## config.mk

```make
export PLATFORM = ihp-sg13g2
export DESIGN_NAME = regfile_dump
export DESIGN_NICKNAME = d
export VERILOG_FILES = /design/src/rtl/regfile_dump.sv
export SDC_FILE = /design/constraint.sdc
export NUM_CORES = 1
export LEC_CHECK = 0
export ABC_CLOCK_PERIOD_IN_PS = 1800
export BUFFER_PORTS_ARGS = -buffer_cell sg13g2_buf_2
export CAP_MARGIN = 15
export CORE_MARGIN = 25
export CORE_UTILIZATION = 53
export CTS_BUF_LIST = sg13g2_buf_16
export CTS_CLUSTER_SIZE = 5
export DETAILED_ROUTE_END_ITERATION = 8
export GPL_TIMING_DRIVEN = 1
export HOLD_SLACK_MARGIN = 0.1
export PLACE_DENSITY_LB_ADDON = 0.2
export SLEW_MARGIN = 20
export SYNTH_ARGS = -nofsm -noshare
export SYNTH_HDL_FRONTEND = slang
export SYNTH_SLANG_ARGS = --single-unit
```

## constraint.sdc

```tcl
create_clock -name clk -period 1.8 [get_ports clk]
set_clock_uncertainty 0.1 [all_clocks]
set_input_delay 0.18 -clock clk [delete_from_list [all_inputs] [get_ports clk]]
set_output_delay 0.18 -clock clk [all_outputs]
set_load 0.02 [all_outputs]
```

## src/rtl/regfile_dump.sv

```systemverilog
// regfile_dump: walks registers 0..NUM_REGS-1 through one regfile read port
// and streams them out as indexed beats on a valid/ready interface.
// Optional feature macro: REGFILE_DUMP_CKSUM_EN appends one XOR-checksum beat
// (out_idx=0, out_last=1) after the final register beat.

module regfile_dump #(
   parameter int unsigned ADDR_W   = 3,
   parameter int unsigned DATA_W   = 32,
   parameter int unsigned NUM_REGS = 8
) (
   input  logic              clk,
   input  logic              rst_n,
   input  logic              start,
   output logic [ADDR_W-1:0] rd_addr,
   input  logic [DATA_W-1:0] rd_data,
   output logic              out_valid,
   input  logic              out_ready,
   output logic [DATA_W-1:0] out_data,
   output logic [ADDR_W-1:0] out_idx,
   output logic              out_last,
   output logic              busy,
   output logic              done
);

   // Index of the final register beat; the counter stops here and never wraps.
   localparam logic [ADDR_W-1:0] LAST_IDX = ADDR_W'(NUM_REGS - 1);

`ifdef REGFILE_DUMP_CKSUM_EN
   typedef enum logic [2:0] {
      IDLE = 3'd0,
      LOAD = 3'd1,
      SEND = 3'd2,
      FIN  = 3'd3,
      CKLD = 3'd4
   } state_t;

   // Running XOR of every register word captured during the current dump.
   logic [DATA_W-1:0] cksum;
`else
   typedef enum logic [1:0] {
      IDLE = 2'd0,
      LOAD = 2'd1,
      SEND = 2'd2,
      FIN  = 2'd3
   } state_t;
`endif

   state_t            state;
   logic [ADDR_W-1:0] cnt;
   logic              hs;

   // Beat accepted by the sink at this edge.
   assign hs = out_valid && out_ready;

   // Dump sequencer: state, index counter and all registered outputs.
   always_ff @(posedge clk or negedge rst_n) begin
      if (!rst_n) begin
         state     <= IDLE;
         cnt       <= '0;
         rd_addr   <= '0;
         out_valid <= 1'b0;
         out_data  <= '0;
         out_idx   <= '0;
         out_last  <= 1'b0;
         busy      <= 1'b0;
         done      <= 1'b0;
`ifdef REGFILE_DUMP_CKSUM_EN
         cksum     <= '0;
`endif
      end else begin
         done <= 1'b0;
         case (state)
            IDLE: begin
               cnt     <= '0;
               rd_addr <= '0;
               if (start) begin
                  state <= LOAD;
                  busy  <= 1'b1;
`ifdef REGFILE_DUMP_CKSUM_EN
                  cksum <= '0;
`endif
               end
            end

            LOAD: begin
               // rd_addr already equals cnt, so rd_data is this beat's word
               out_data  <= rd_data;
               out_idx   <= cnt;
               out_valid <= 1'b1;
`ifdef REGFILE_DUMP_CKSUM_EN
               out_last  <= 1'b0;
               cksum     <= cksum ^ rd_data;
`else
               out_last  <= (cnt == LAST_IDX);
`endif
               state     <= SEND;
            end

            SEND: begin
               if (hs) begin
                  out_valid <= 1'b0;
                  if (out_last) begin
                     out_last <= 1'b0;
                     done     <= 1'b1;
                     state    <= FIN;
                  end
`ifdef REGFILE_DUMP_CKSUM_EN
                  else if (cnt == LAST_IDX) begin
                     state <= CKLD;
                  end
`endif
                  else begin
                     cnt     <= cnt + ADDR_W'(1);
                     rd_addr <= cnt + ADDR_W'(1);
                     state   <= LOAD;
                  end
               end
            end

`ifdef REGFILE_DUMP_CKSUM_EN
            CKLD: begin
               // checksum beat takes the place of a register load
               out_data  <= cksum;
               out_idx   <= '0;
               out_last  <= 1'b1;
               out_valid <= 1'b1;
               state     <= SEND;
            end
`endif

            FIN: begin
               busy    <= 1'b0;
               cnt     <= '0;
               rd_addr <= '0;
               state   <= IDLE;
            end

            default: begin
               state <= IDLE;
            end
         endcase
      end
   end

endmodule

```

# After elaboration in Yosys (flattened, before gate mapping)
# Cells that the tools add are included.
# classes
add_sub_neg	1
eq_ne	7
n_mux	15
reduce_logical	10
# ops
operator	n
$pmux 2 s4	1
$mux 2	3
$mux 3	2
$ne 2x2->1 const B	3
$pmux 1 s2	3
$pmux 3 s2	1
$reduce_and 2->1	3
$reduce_bool 2->1	3
$mux 1	5
$eq 2x2->1 const B	2
$add 3x1->3 const B	1
$eq 3x3->1 const B	1
$reduce_and 3->1	1
$eq 2x1->1 const B	1
$logic_not 2->1	1
$reduce_or 2->1	1
$logic_and 1x1->1	1
# totals
regBits	44
input_bits	36
output_inout_bits	42

# Logic depth before layout (Yosys ltp)
# Gate-level depths: netlist of the first run.
# logic_depth
ltp_word	4
mapped_depth	6

# Worst setup path before layout of the first run
# Ideal clock, no wire load.
# synth_path
kind	register to register
from	register state[0]
to	register out_idx[1]
setup_ns	0.124
t_arrival_ns	0.676
path_slack_ns	0.900
stages_incl_launch_ff	5
n_path_buf	2
synth_period_minus_slack_ns	0.900
path_cell_list	dfrbpq_1 -> nor2b_2 -> buf_8 -> buf_16 -> mux2_2
# synth_via
elab_chain_cells	1
# synth_lines
item	line_no	text
start: declaration	48	state_t state;
start signal: assignment	58	state <= IDLE;
start signal: assignment	77	state <= LOAD;
start signal: assignment	96	state <= SEND;
$eq 2x1->1	72	case (state)
end signal: assignment	88	out_idx <= cnt;
end: declaration	19	output logic [ADDR_W-1:0] out_idx,
# Every way passes these cells.
# A chain may end at the register's enable or synchronous reset.

# Worst setup path in the final report of the first run
# layout_path
from	register state[0]
to	register out_data[16]
# layout_via
elab_chain_cells	1
# layout_lines
item	line_no	text
$eq 2x1->1	72	
end signal: assignment	87	out_data <= rd_data;
end: declaration	18	output logic [DATA_W-1:0] out_data,
# Every way passes these cells.

==> results_dict.tcl, run 1 <==
set metrics [dict create \
    crit_path_max_incr_delay_ns 0.25 \
    cp_cell_sequence "nor2b_2, buf_2, buf_1, mux2_1" \
    synthXorXnorAreaFrac_pct 0.432 \
    synth_common_cells "dfrbpq_1 (44), mux2_1 (26), mux2_2 (8)" \
    path_delay_family "buffers and inverters" \
    metal4WireLength_um 55 \
    synth_ff_type "dfrbpq_1" \
    synth_compound_area_share_pct 3.30 \
    globalRouteOverflowTotal 0 \
    diodes 0 \
    timing.hold.ws_ns 0.111 \
    critPathArrivalTime_ns 1.24 \
    dieWidth_um 130 \
    initial_utilization_pct 56.4 \
    start_kind "register" \
    multiInputGateArea_um2 1010 \
    dieArea_um2 16800 \
    die_h_um 130 \
    syn_area_per_cell_um2 26.6 \
    max_freq_ghz 0.766 \
    slew_viol_final 0 \
    yosysTopAreaCell "dfrbpq_1" \
    wl_um 7250 \
    seqCellArea_um2 2160 \
    ys_warn_count 1 \
    tap-cell-count 0 \
    irDropWorstVdd_mv 7.88 \
    ctsResizeCount 0 \
    num_rows 20 \
    relSlewSlack_pct 90.5 \
    syn_to_final_growth_pct 35.4 \
    numCtsBuffers 9 \
    drt_pre_antenna_iters 4 \
    initialDrtViolationCount 70 \
    num_vias 1280 \
    dp_hpwl_um 5730 \
    finalSetupTns_ns 0 \
    syn_nets 162 \
    cap_violations 0 \
    crit_type "reg2reg" \
    fill_cells 240 \
    period_needed_ns 1.30 \
    clock_path_buffers 2 \
    synth_cells 126 \
    power.leakage_nw 128 \
    clkLatencyLatePin_ns 0.16 \
    viasPerCell 5.57 \
    netlist.area_leader.share_pct 64.2 \
    synth_seq_cells 44 \
    cts_max_level 3 \
    yosysSeqAreaShare_pct 64.2 \
    crit_fanout 8 \
    hold_viol 0 \
    required_ns 1.74 \
    cp_num_buf_inv 2 \
    netlist_area_um2 3360 \
    synth.most_common_cell "dfrbpq_1" \
    place_area_um2 3980 \
    synth_area_leaders "dfrbpq_1 (64%), mux2_1 (14%), mux2_2 (4.8%), buf_8 (3.5%), a21oi_1 (1.6%)" \
    cp-end-kind "register" \
    status "finished, final reports clean" \
    layout.nets 264 \
    grt_pass1_vias 1438 \
    grt_util_all_layers_pct 6.08 \
    synth_comb_area_leader "multiplexers" \
    synth.distinct_cells 24 \
    routabilityCongestion 0.551 \
    cts.reportedPaths.clkPinSlew_ns 0.02 \
    synth-simple-area-share_pct 7.57 \
    grt_max_degree 9 \
    slowest_stage "dfrbpq_1" \
    dr_wl_metal3_um 3020 \
    cts_sinks 44 \
    post-cts-setup-buffers 0 \
    wl_per_cell_um 31.5 \
    powerDensity_nw_per_um2 950 \
    drv_fanout 0 \
    core_area_um2 5950 \
    tightestPinTransition_ns 0.239 \
    drc 0 \
    muxShareOfSynthArea_pct 18.8 \
    rsz0062_at_grt "false" \
    fin_crit_sh_pct 72.5 \
    grt_pass1_wl_um 10400 \
    cts_tree "done" \
    port_buffers 77 \
    metal2_length_um 4170 \
    routed.top_layer "Metal4" \
    final_layout_size_suffix_gt1_share_pct 42.2 \
    root_buffer "buf_16" \
    antenna_left 0 \
    ios 78 \
    setup_viol 0 \
    min_path_type "in2reg" \
    postLayoutCellArea_um2 4540 \
    antenna_found_initial 0 \
]
==> path summary, 6_finish.rpt <==
path	startpoint	endpoint	slack, ns	depth (start not counted)
min in group asynchronous	rst_n	out_data[30]$_DFFE_PN0P_	0.14	1
worst max register to register	state[0]$_DFFE_PN0P_	out_data[16]$_DFFE_PN0P_	0.50	4
worst max-delay path	state[0]$_DFFE_PN0P_	out_data[16]$_DFFE_PN0P_	0.50	4
worst min register to register	busy$_DFFE_PN0P_	busy$_DFFE_PN0P_	0.21	2
max in group asynchronous	rst_n	out_data[29]$_DFFE_PN0P_	1.04	3
worst min-delay path	rd_data[26]	out_data[26]$_DFFE_PN0P_	0.11	2
==> kinds of logic after synthesis <==
family	count (synthesis)
AND/OR/NAND/NOR	25
XOR/XNOR	1
multiplexers	34
AO/OA/AOI/OAI	11
flip-flops	44
buffers and inverters	11
==> stage by stage <==
stage	instances	setup slack, ns	util (%)	power (mW)
2_1_floorplan	126	0.900	-	2.92
3_3_place_gp	209	0.585	66.9	3.26
3_5_place_dp	209	0.498	66.9	3.30
4_1_cts	228	0.493	75.8	4.36
5_1_grt	230	0.424	76.3	4.51
6_report	230	0.495	76.3	4.32
==> worst register-to-register path, stage by stage (launching register included) <==
cell      delay, ns
dfrbpq_1       0.25
nor2b_2        0.21
buf_2          0.18
buf_1          0.23
mux2_1         0.22
==> final cells by class <==
cell class / instances / share of cell area, %
Clock buffer: 9 / 8.99
Clock inverter: 4 / 0.479
Inverter: 5 / 0.599
Multi-Input combinational cell: 71 / 22.2
Sequential cell: 44 / 47.4
Timing Repair Buffer: 97 / 20.2
==> layer usage <==
layer / global-route usage [%] / up-vias
Metal4: 0 / 0
Metal5: 0 / -
Metal1: - / 685
Metal3: 9.05 / 10
Metal2: 16.1 / 585
==> what timing repair did <==
action	in CTS	in global routing
hold buffers	6	2
endpoints found under the setup margin	0	0
hold endpoints to repair	6	2
==> state kept, by name (all words and copies together), names as in the netlist <==
| signal | flops |
|---|---|
| busy | 1 |
| cnt | 3 |
| done | 1 |
| out_data | 32 |
| out_idx | 3 |
| out_last | 1 |
| out_valid | 1 |
| state | 2 |
==> where the power goes <==
| group | internal, mW | total (mW) | switching [mW] |
|---|---|---|---|
| Combinational | 0.615 | 1.19 | 0.571 |
| Sequential | 1.92 | 2.10 | 0.174 |
| Clock | 0.732 | 1.04 | 0.303 |
| Total | 3.27 | 4.32 | 1.05 |
==> layout by cell type, fill, tap and decap left out <==
cell,instances
o21ai_1,2
a21oi_1,6
nand3b_1,3
xnor2_1,1
buf_2,79
or4_1,1
and2_1,3
a22oi_1,1
mux2_2,8
mux2_1,26
nor2b_1,2
buf_16,9
dlygate4sd3_1,8
a21o_1,1
dfrbpq_1,44
a221oi_1,1
inv_1,9
nand2b_1,4
nor4_1,1
nand4_1,2
and3_1,1
nor2b_2,1
nand2_1,3
buf_1,10
nand3_1,3
or3_1,1
Note: power is estimated with default switching activity, not from simulation.
==> run 2, diff against run 1 <==
--- a/config.mk
+++ b/config.mk
@@ -5,11 +5,11 @@
 export SDC_FILE = /design/constraint.sdc
 export NUM_CORES = 1
 export LEC_CHECK = 0
-export ABC_CLOCK_PERIOD_IN_PS = 1800
+export ABC_CLOCK_PERIOD_IN_PS = 1100
 export BUFFER_PORTS_ARGS = -buffer_cell sg13g2_buf_2
 export CAP_MARGIN = 15
 export CORE_MARGIN = 25
-export CORE_UTILIZATION = 53
+export CORE_UTILIZATION = 44
 export CTS_BUF_LIST = sg13g2_buf_16
 export CTS_CLUSTER_SIZE = 5
 export DETAILED_ROUTE_END_ITERATION = 8
==> constraint.sdc (replaced) <==
create_clock -name clk -period 1.1 [get_ports clk]
set_clock_uncertainty 0.1 [all_clocks]
set_input_delay 0.11 -clock clk [delete_from_list [all_inputs] [get_ports clk]]
set_output_delay 0.11 -clock clk [all_outputs]
set_load 0.02 [all_outputs]
==> run 2 against run 1 <==
  * Flip-flop and latch count unchanged
  * Sequential share of layout area shrank 5.0 points
  * Wire length is 4.3% higher
  * Register-to-register slack lost 0.42 ns
  * Clock power rose by 63%
  * Die area up 12%
  * Critical endpoint is now cnt[1]$_DFFE_PN0P_
  * Critical path type is now in2reg
  * First-iteration DRC count decreased by 49%
  * Design area rose by 12%
  * Cell count is 13% higher
==> results_dict.tcl, run 2 (same netlist as run 1, synthesis figures left out) <==
set metrics [dict create \
    root_buffer "buf_16" \
    clock_path_buffers 2 \
    final_common_cell "buf_2" \
    tap-cell-count 0 \
    antenna_found_initial 0 \
    largest_register "out_data" \
    slowest_stage "dlygate4sd3_1" \
    finalSetupTns_ns 0 \
    powerDensity_nw_per_um2 1420 \
    required_ns 1.04 \
    dieWidth_um 137 \
    seqCellArea_um2 2160 \
    globalRouteOverflowTotal 0 \
    cp-end-kind "register" \
    diodes 0 \
    reg2reg_to "cnt[2]$_DFFE_PN0P_" \
    routabilityCongestion 0.559 \
    setup_viol 0 \
    min_path_type "in2async" \
    tightestPinTransition_ns 0.207 \
    fin_crit_sh_pct 93.0 \
    dp_slack_ns 0.0772 \
    start_kind "input port" \
    crit_type "in2reg" \
    critPathArrivalTime_ns 0.96 \
    final_layout_size_suffix_gt1_share_pct 40.6 \
    slew_viol_final 0 \
    layout.nets 295 \
    r2r_cells 4 \
    rr_startpoint "state[1]$_DFFE_PN0P_" \
    hold_viol 0 \
    most-common-layout-cells "buf_2 (82), dfrbpq_1 (44), dlygate4sd3_1 (34)" \
    relSlewSlack_pct 91.8 \
    cts.reportedPaths.clkPinSlew_ns 0.02 \
    rsz0062_at_grt "false" \
    ios 78 \
    period_needed_ns 1.02 \
    dp_hpwl_um 5700 \
    grt_pass1_vias 1537 \
    cts_max_level 3 \
    cp_cell_sequence "dlygate4sd3_1, buf_2, nand3b_1, buf_4, nor4_2, or3_1" \
    num_rows 22 \
    initial_utilization_pct 46.5 \
    drt_pre_antenna_iters 4 \
    crit_path_max_incr_delay_ns 0.34 \
    irDropWorstVdd_mv 11.5 \
    max_freq_ghz 0.978 \
    power.leakage_nw 189 \
    dp_cells 213 \
    initialDrtViolationCount 36 \
    crit_fanout 5 \
    cts_sinks 44 \
    core_area_um2 7220 \
    syn_to_final_growth_pct 51.4 \
    fill_cells 290 \
    wl_per_cell_um 29.0 \
    multiInputGateArea_um2 1030 \
    top_regs "out_data x32, cnt x3, out_idx x3" \
    antenna_left 0 \
    finalNonFillerCells 261 \
    wl_um 7560 \
    die_h_um 137 \
    cap_violations 0 \
    port_buffers 77 \
    largest_register_ffs 32 \
    grt_util_all_layers_pct 5.42 \
    fin_ws_ns 0.0773 \
    viasPerCell 5.32 \
    status "finished, final reports clean" \
    r2r_slack_ns 0.08 \
    drv_fanout 0 \
    num_vias 1388 \
    grt_max_degree 9 \
    dieArea_um2 18900 \
    drc 0 \
    cts_tree "done" \
    numCtsBuffers 9 \
    grt_pass1_wl_um 11400 \
    clkLatencyLatePin_ns 0.16 \
]
run 2: changes by cell type in the layout (fill, tap and decap cells not counted), sizes merged:
cell	delta
buf	+5
dlygate4sd3	+26
run 2: layout make-up:
type | instances | share of cell area (%)
Sequential cell | 44 | 42.4
Clock buffer | 9 | 8.03
Inverter | 5 | 0.536
Multi-Input combinational cell | 71 | 20.2
Clock inverter | 4 | 0.428
Timing Repair Buffer | 128 | 28.4
run 2: how the worst max path moves through the flow:
stage	startpoint	end	slack (ns)
floorplan	state[0]$_DFFE_PN0P_	out_idx[1]$_DFFE_PN0P_	0.20
global placement	state[0]$_DFFE_PN0P_	out_data[16]$_DFFE_PN0P_	0.13
detailed placement	state[0]$_DFFE_PN0P_	out_data[27]$_DFFE_PN0P_	0.08
CTS	out_ready	cnt[1]$_DFFE_PN0P_	0.02
global route	out_ready	cnt[1]$_DFFE_PN0P_	0.006
finish	out_ready	cnt[1]$_DFFE_PN0P_	0.08
run 2: critical path: cells and delay by family:
kind,cells,cell delay [ns]
buffers and inverters,3,0.54
and+or+nand+nor,3,0.31
run 2: report_power, final:
group	internal, mW	total, mW	switching [mW]
clock network	1.20	1.69	0.492
logic	1.12	2.11	0.998
registers	3.15	3.42	0.270
total	5.46	7.22	1.76
run 2: what timing repair did:
item,in CTS,in global routing
gates resized for setup,1,1
pin swaps,0,0
setup endpoints to repair,1,1
hold buffers,34,0
hold endpoints to repair,33,0
setup buffers,0,1
run 2: layer usage:
layer   GRT usage (%)  vias to the layer above  routed length, um
Metal5              0                        -                  0
Metal4              0                        0                 39
Metal3           8.04                        4               3170
Metal2           14.4                      636               4360
Metal1              -                      748                  -
run 2: stage by stage:
| step | hold slack [ns] | util [%] | total power, mW | instance area, um2 |
|---|---|---|---|---|
| 2_1_floorplan | 0.107 | - | 4.78 | 3360 |
| 3_3_place_gp | 0.190 | 56.3 | 5.40 | 4070 |
| 3_5_place_dp | 0.193 | 56.3 | 5.46 | 4070 |
| 4_1_cts | 0.101 | 70.1 | 7.25 | 5060 |
| 5_1_grt | 0.112 | 70.3 | 7.53 | 5080 |
| 6_report | 0.107 | 70.3 | 7.22 | 5080 |
==> run 3, diff against run 2 <==
--- a/config.mk
+++ b/config.mk
@@ -5,14 +5,14 @@
 export SDC_FILE = /design/constraint.sdc
 export NUM_CORES = 1
 export LEC_CHECK = 0
-export ABC_CLOCK_PERIOD_IN_PS = 1100
-export BUFFER_PORTS_ARGS = -buffer_cell sg13g2_buf_2
+export ABC_CLOCK_PERIOD_IN_PS = 1000
 export CAP_MARGIN = 15
 export CORE_MARGIN = 25
-export CORE_UTILIZATION = 44
+export CORE_UTILIZATION = 60
 export CTS_BUF_LIST = sg13g2_buf_16
 export CTS_CLUSTER_SIZE = 5
 export DETAILED_ROUTE_END_ITERATION = 8
+export DONT_BUFFER_PORTS = 1
 export GPL_TIMING_DRIVEN = 1
 export HOLD_SLACK_MARGIN = 0.1
 export PLACE_DENSITY_LB_ADDON = 0.2
==> constraint.sdc (replaced) <==
create_clock -name clk -period 1 [get_ports clk]
set_clock_uncertainty 0.1 [all_clocks]
set_input_delay 0.1 -clock clk [delete_from_list [all_inputs] [get_ports clk]]
set_output_delay 0.1 -clock clk [all_outputs]
set_load 0.02 [all_outputs]
==> run 3 against run 2 <==
  * The run now ends with negative hold slack unresolved
  * Non-clock buffer count fell by 76
  * Hold slack got worse by 0.16 ns
  * Clock power rose by 9%
  * Register-to-register slack got worse by 0.02 ns
  * Flip-flop and latch count did not move
  * Worst setup slack got worse by 0.023 ns
  * Combinational power fell by 30%
  * Sequential share of layout area rose by 6.6 points
  * Critical path depth fell by 2
  * Sequential power rose by 24%
  * Via count fell by 15%
  * Largest cell class unchanged
  * Highest routed layer unchanged
==> results_dict.tcl, run 3 (same netlist as run 1, synthesis figures left out) <==
set metrics [dict create \
    fin_util_pct 82.9 \
    timing.hold.ws_ns -0.0559 \
    finalNonFillerCells 185 \
    dp_cells 137 \
    viasPerCell 6.37 \
    cp-end-kind "register" \
    tightestPinTransition_ns 0.163 \
    initial_utilization_pct 63.2 \
    die_h_um 125 \
    dp_hpwl_um 4920 \
    most-common-layout-cells "dfrbpq_1 (44), dlygate4sd3_1 (34), mux2_1 (26)" \
    powerDensity_nw_per_um2 1720 \
    final_common_cell "dfrbpq_1" \
    place_area_um2 3390 \
    fin_crit_sh_pct 94.6 \
    cts_sinks 44 \
    crit_fanout 8 \
    dieArea_um2 15600 \
    layout.nets 219 \
    numCtsBuffers 9 \
    crit_path_max_incr_delay_ns 0.18 \
    slowest_stage "dfrbpq_1" \
    routabilityCongestion 0.573 \
    top_regs "out_data x32, cnt x3, out_idx x3" \
    drv_fanout 0 \
    wl_per_cell_um 38.7 \
    wl_um 7160 \
    diodes 0 \
    ios 78 \
    start_kind "register" \
    required_ns 0.94 \
    critPathArrivalTime_ns 0.88 \
    grt_max_degree 45 \
    dr_wl_metal3_um 2970 \
    drt_pre_antenna_iters 4 \
    status "finished, violations left" \
    fill_cells 151 \
    rsz0062_at_grt "true" \
    power.leakage_nw 107 \
    clkLatencyLatePin_ns 0.16 \
    antenna_left 0 \
    relSlewSlack_pct 93.5 \
    period_needed_ns 0.946 \
    crit_type "reg2reg" \
    syn_to_final_growth_pct 31.1 \
    cap_violations 0 \
    irDropWorstVdd_mv 9.60 \
    grt_pass1_wl_um 10600 \
    r2r_slack_ns 0.05 \
    final_layout_size_suffix_gt1_share_pct 15.7 \
    root_buffer "buf_16" \
    tap-cell-count 0 \
    clock_path_buffers 2 \
    max_freq_ghz 1.06 \
    dieWidth_um 125 \
    cts.reportedPaths.clkPinSlew_ns 0.02 \
    initialDrtViolationCount 92 \
    min_path_type "in2async" \
    drc 0 \
    cp_cell_sequence "nor2b_2, buf_1, buf_8, mux2_2" \
    core_area_um2 5310 \
    grt_util_all_layers_pct 6.39 \
    largest_register "out_data" \
    port_buffers 0 \
    postLayoutCellArea_um2 4400 \
    metal2_length_um 4140 \
    slew_viol_final 0 \
    setup_viol 0 \
    grt_pass1_vias 1300 \
    hold_viol 44 \
    num_vias 1179 \
    violations "negative hold slack" \
    cts_tree "done" \
    cts_max_level 3 \
    globalRouteOverflowTotal 0 \
    largest_register_ffs 32 \
    metal4WireLength_um 48 \
    antenna_found_initial 0 \
    num_rows 19 \
]
## run 3: changes by cell type in the layout (fill, tap and decap cells not counted), sizes merged
cell,before,now
buf,103,27
## run 3: worst max-delay path, delay by kind of cell, from the launching register on
family                 cells  cell delay (ns)
DFF                        1             0.18
buffers and inverters      2             0.22
and+or+nand+nor            1             0.15
muxes                      1             0.17
## run 3: path summary, 6_finish.rpt
kind,startpoint,end,cells past startpoint
max,state[0]$_DFFE_PN0P_,out_data[1]$_DFFE_PN0P_,4
max reg2reg,state[0]$_DFFE_PN0P_,out_data[1]$_DFFE_PN0P_,4
max in group asynchronous,rst_n,out_idx[0]$_DFFE_PN0P_,0
min,rst_n,out_idx[1]$_DFFE_PN0P_,0
min in group clk,out_ready,cnt[2]$_DFFE_PN0P_,3
min reg2reg,cnt[0]$_DFFE_PN0P_,out_last$_DFFE_PN0P_,2
## run 3: through the flow
| step | power (mW) | setup TNS (ns) | setup slack, ns |
|---|---|---|---|
| after global routing | 7.87 | -0.00253 | -0.00253 |
| after CTS | 7.55 | 0 | 0.0184 |
| final | 7.56 | 0 | 0.0541 |
| after global placement | 5.53 | 0 | 0.0595 |
| after detailed placement | 5.59 | 0 | 0.0581 |
| after floorplan | 5.26 | 0 | 0.0997 |
## run 3: layout make-up
cell class / instances / area, um2 / area share, %
Sequential cell: 44 / 2160 / 49.0
Multi-Input combinational cell: 71 / 1030 / 23.4
Timing Repair Buffer: 52 / 758 / 17.2
Clock buffer: 9 / 408 / 9.27
Inverter: 5 / 27.2 / 0.618
Clock inverter: 4 / 21.8 / 0.495
## run 3: repair_timing
action | CTS | global route
hold endpoints to repair | 84 | 48
setup endpoints to repair | 0 | 6
setup buffers | 0 | 1
hold buffers | 33 | 1
gates resized for setup | 0 | 4
## run 3: report_power, final
group | internal, mW | switching [mW]
Clock | 1.32 | 0.534
Combinational | 0.935 | 0.539
Sequential | 3.47 | 0.766
## run 3: routing by layer
metal   part of all wire, %  GRT usage (%)  up-vias
Metal3                   42           9.28       14
Metal2                   58           17.2      567
Metal4                 0.67              0        0
Metal5                    0              0        -
Metal1                    -              -      598
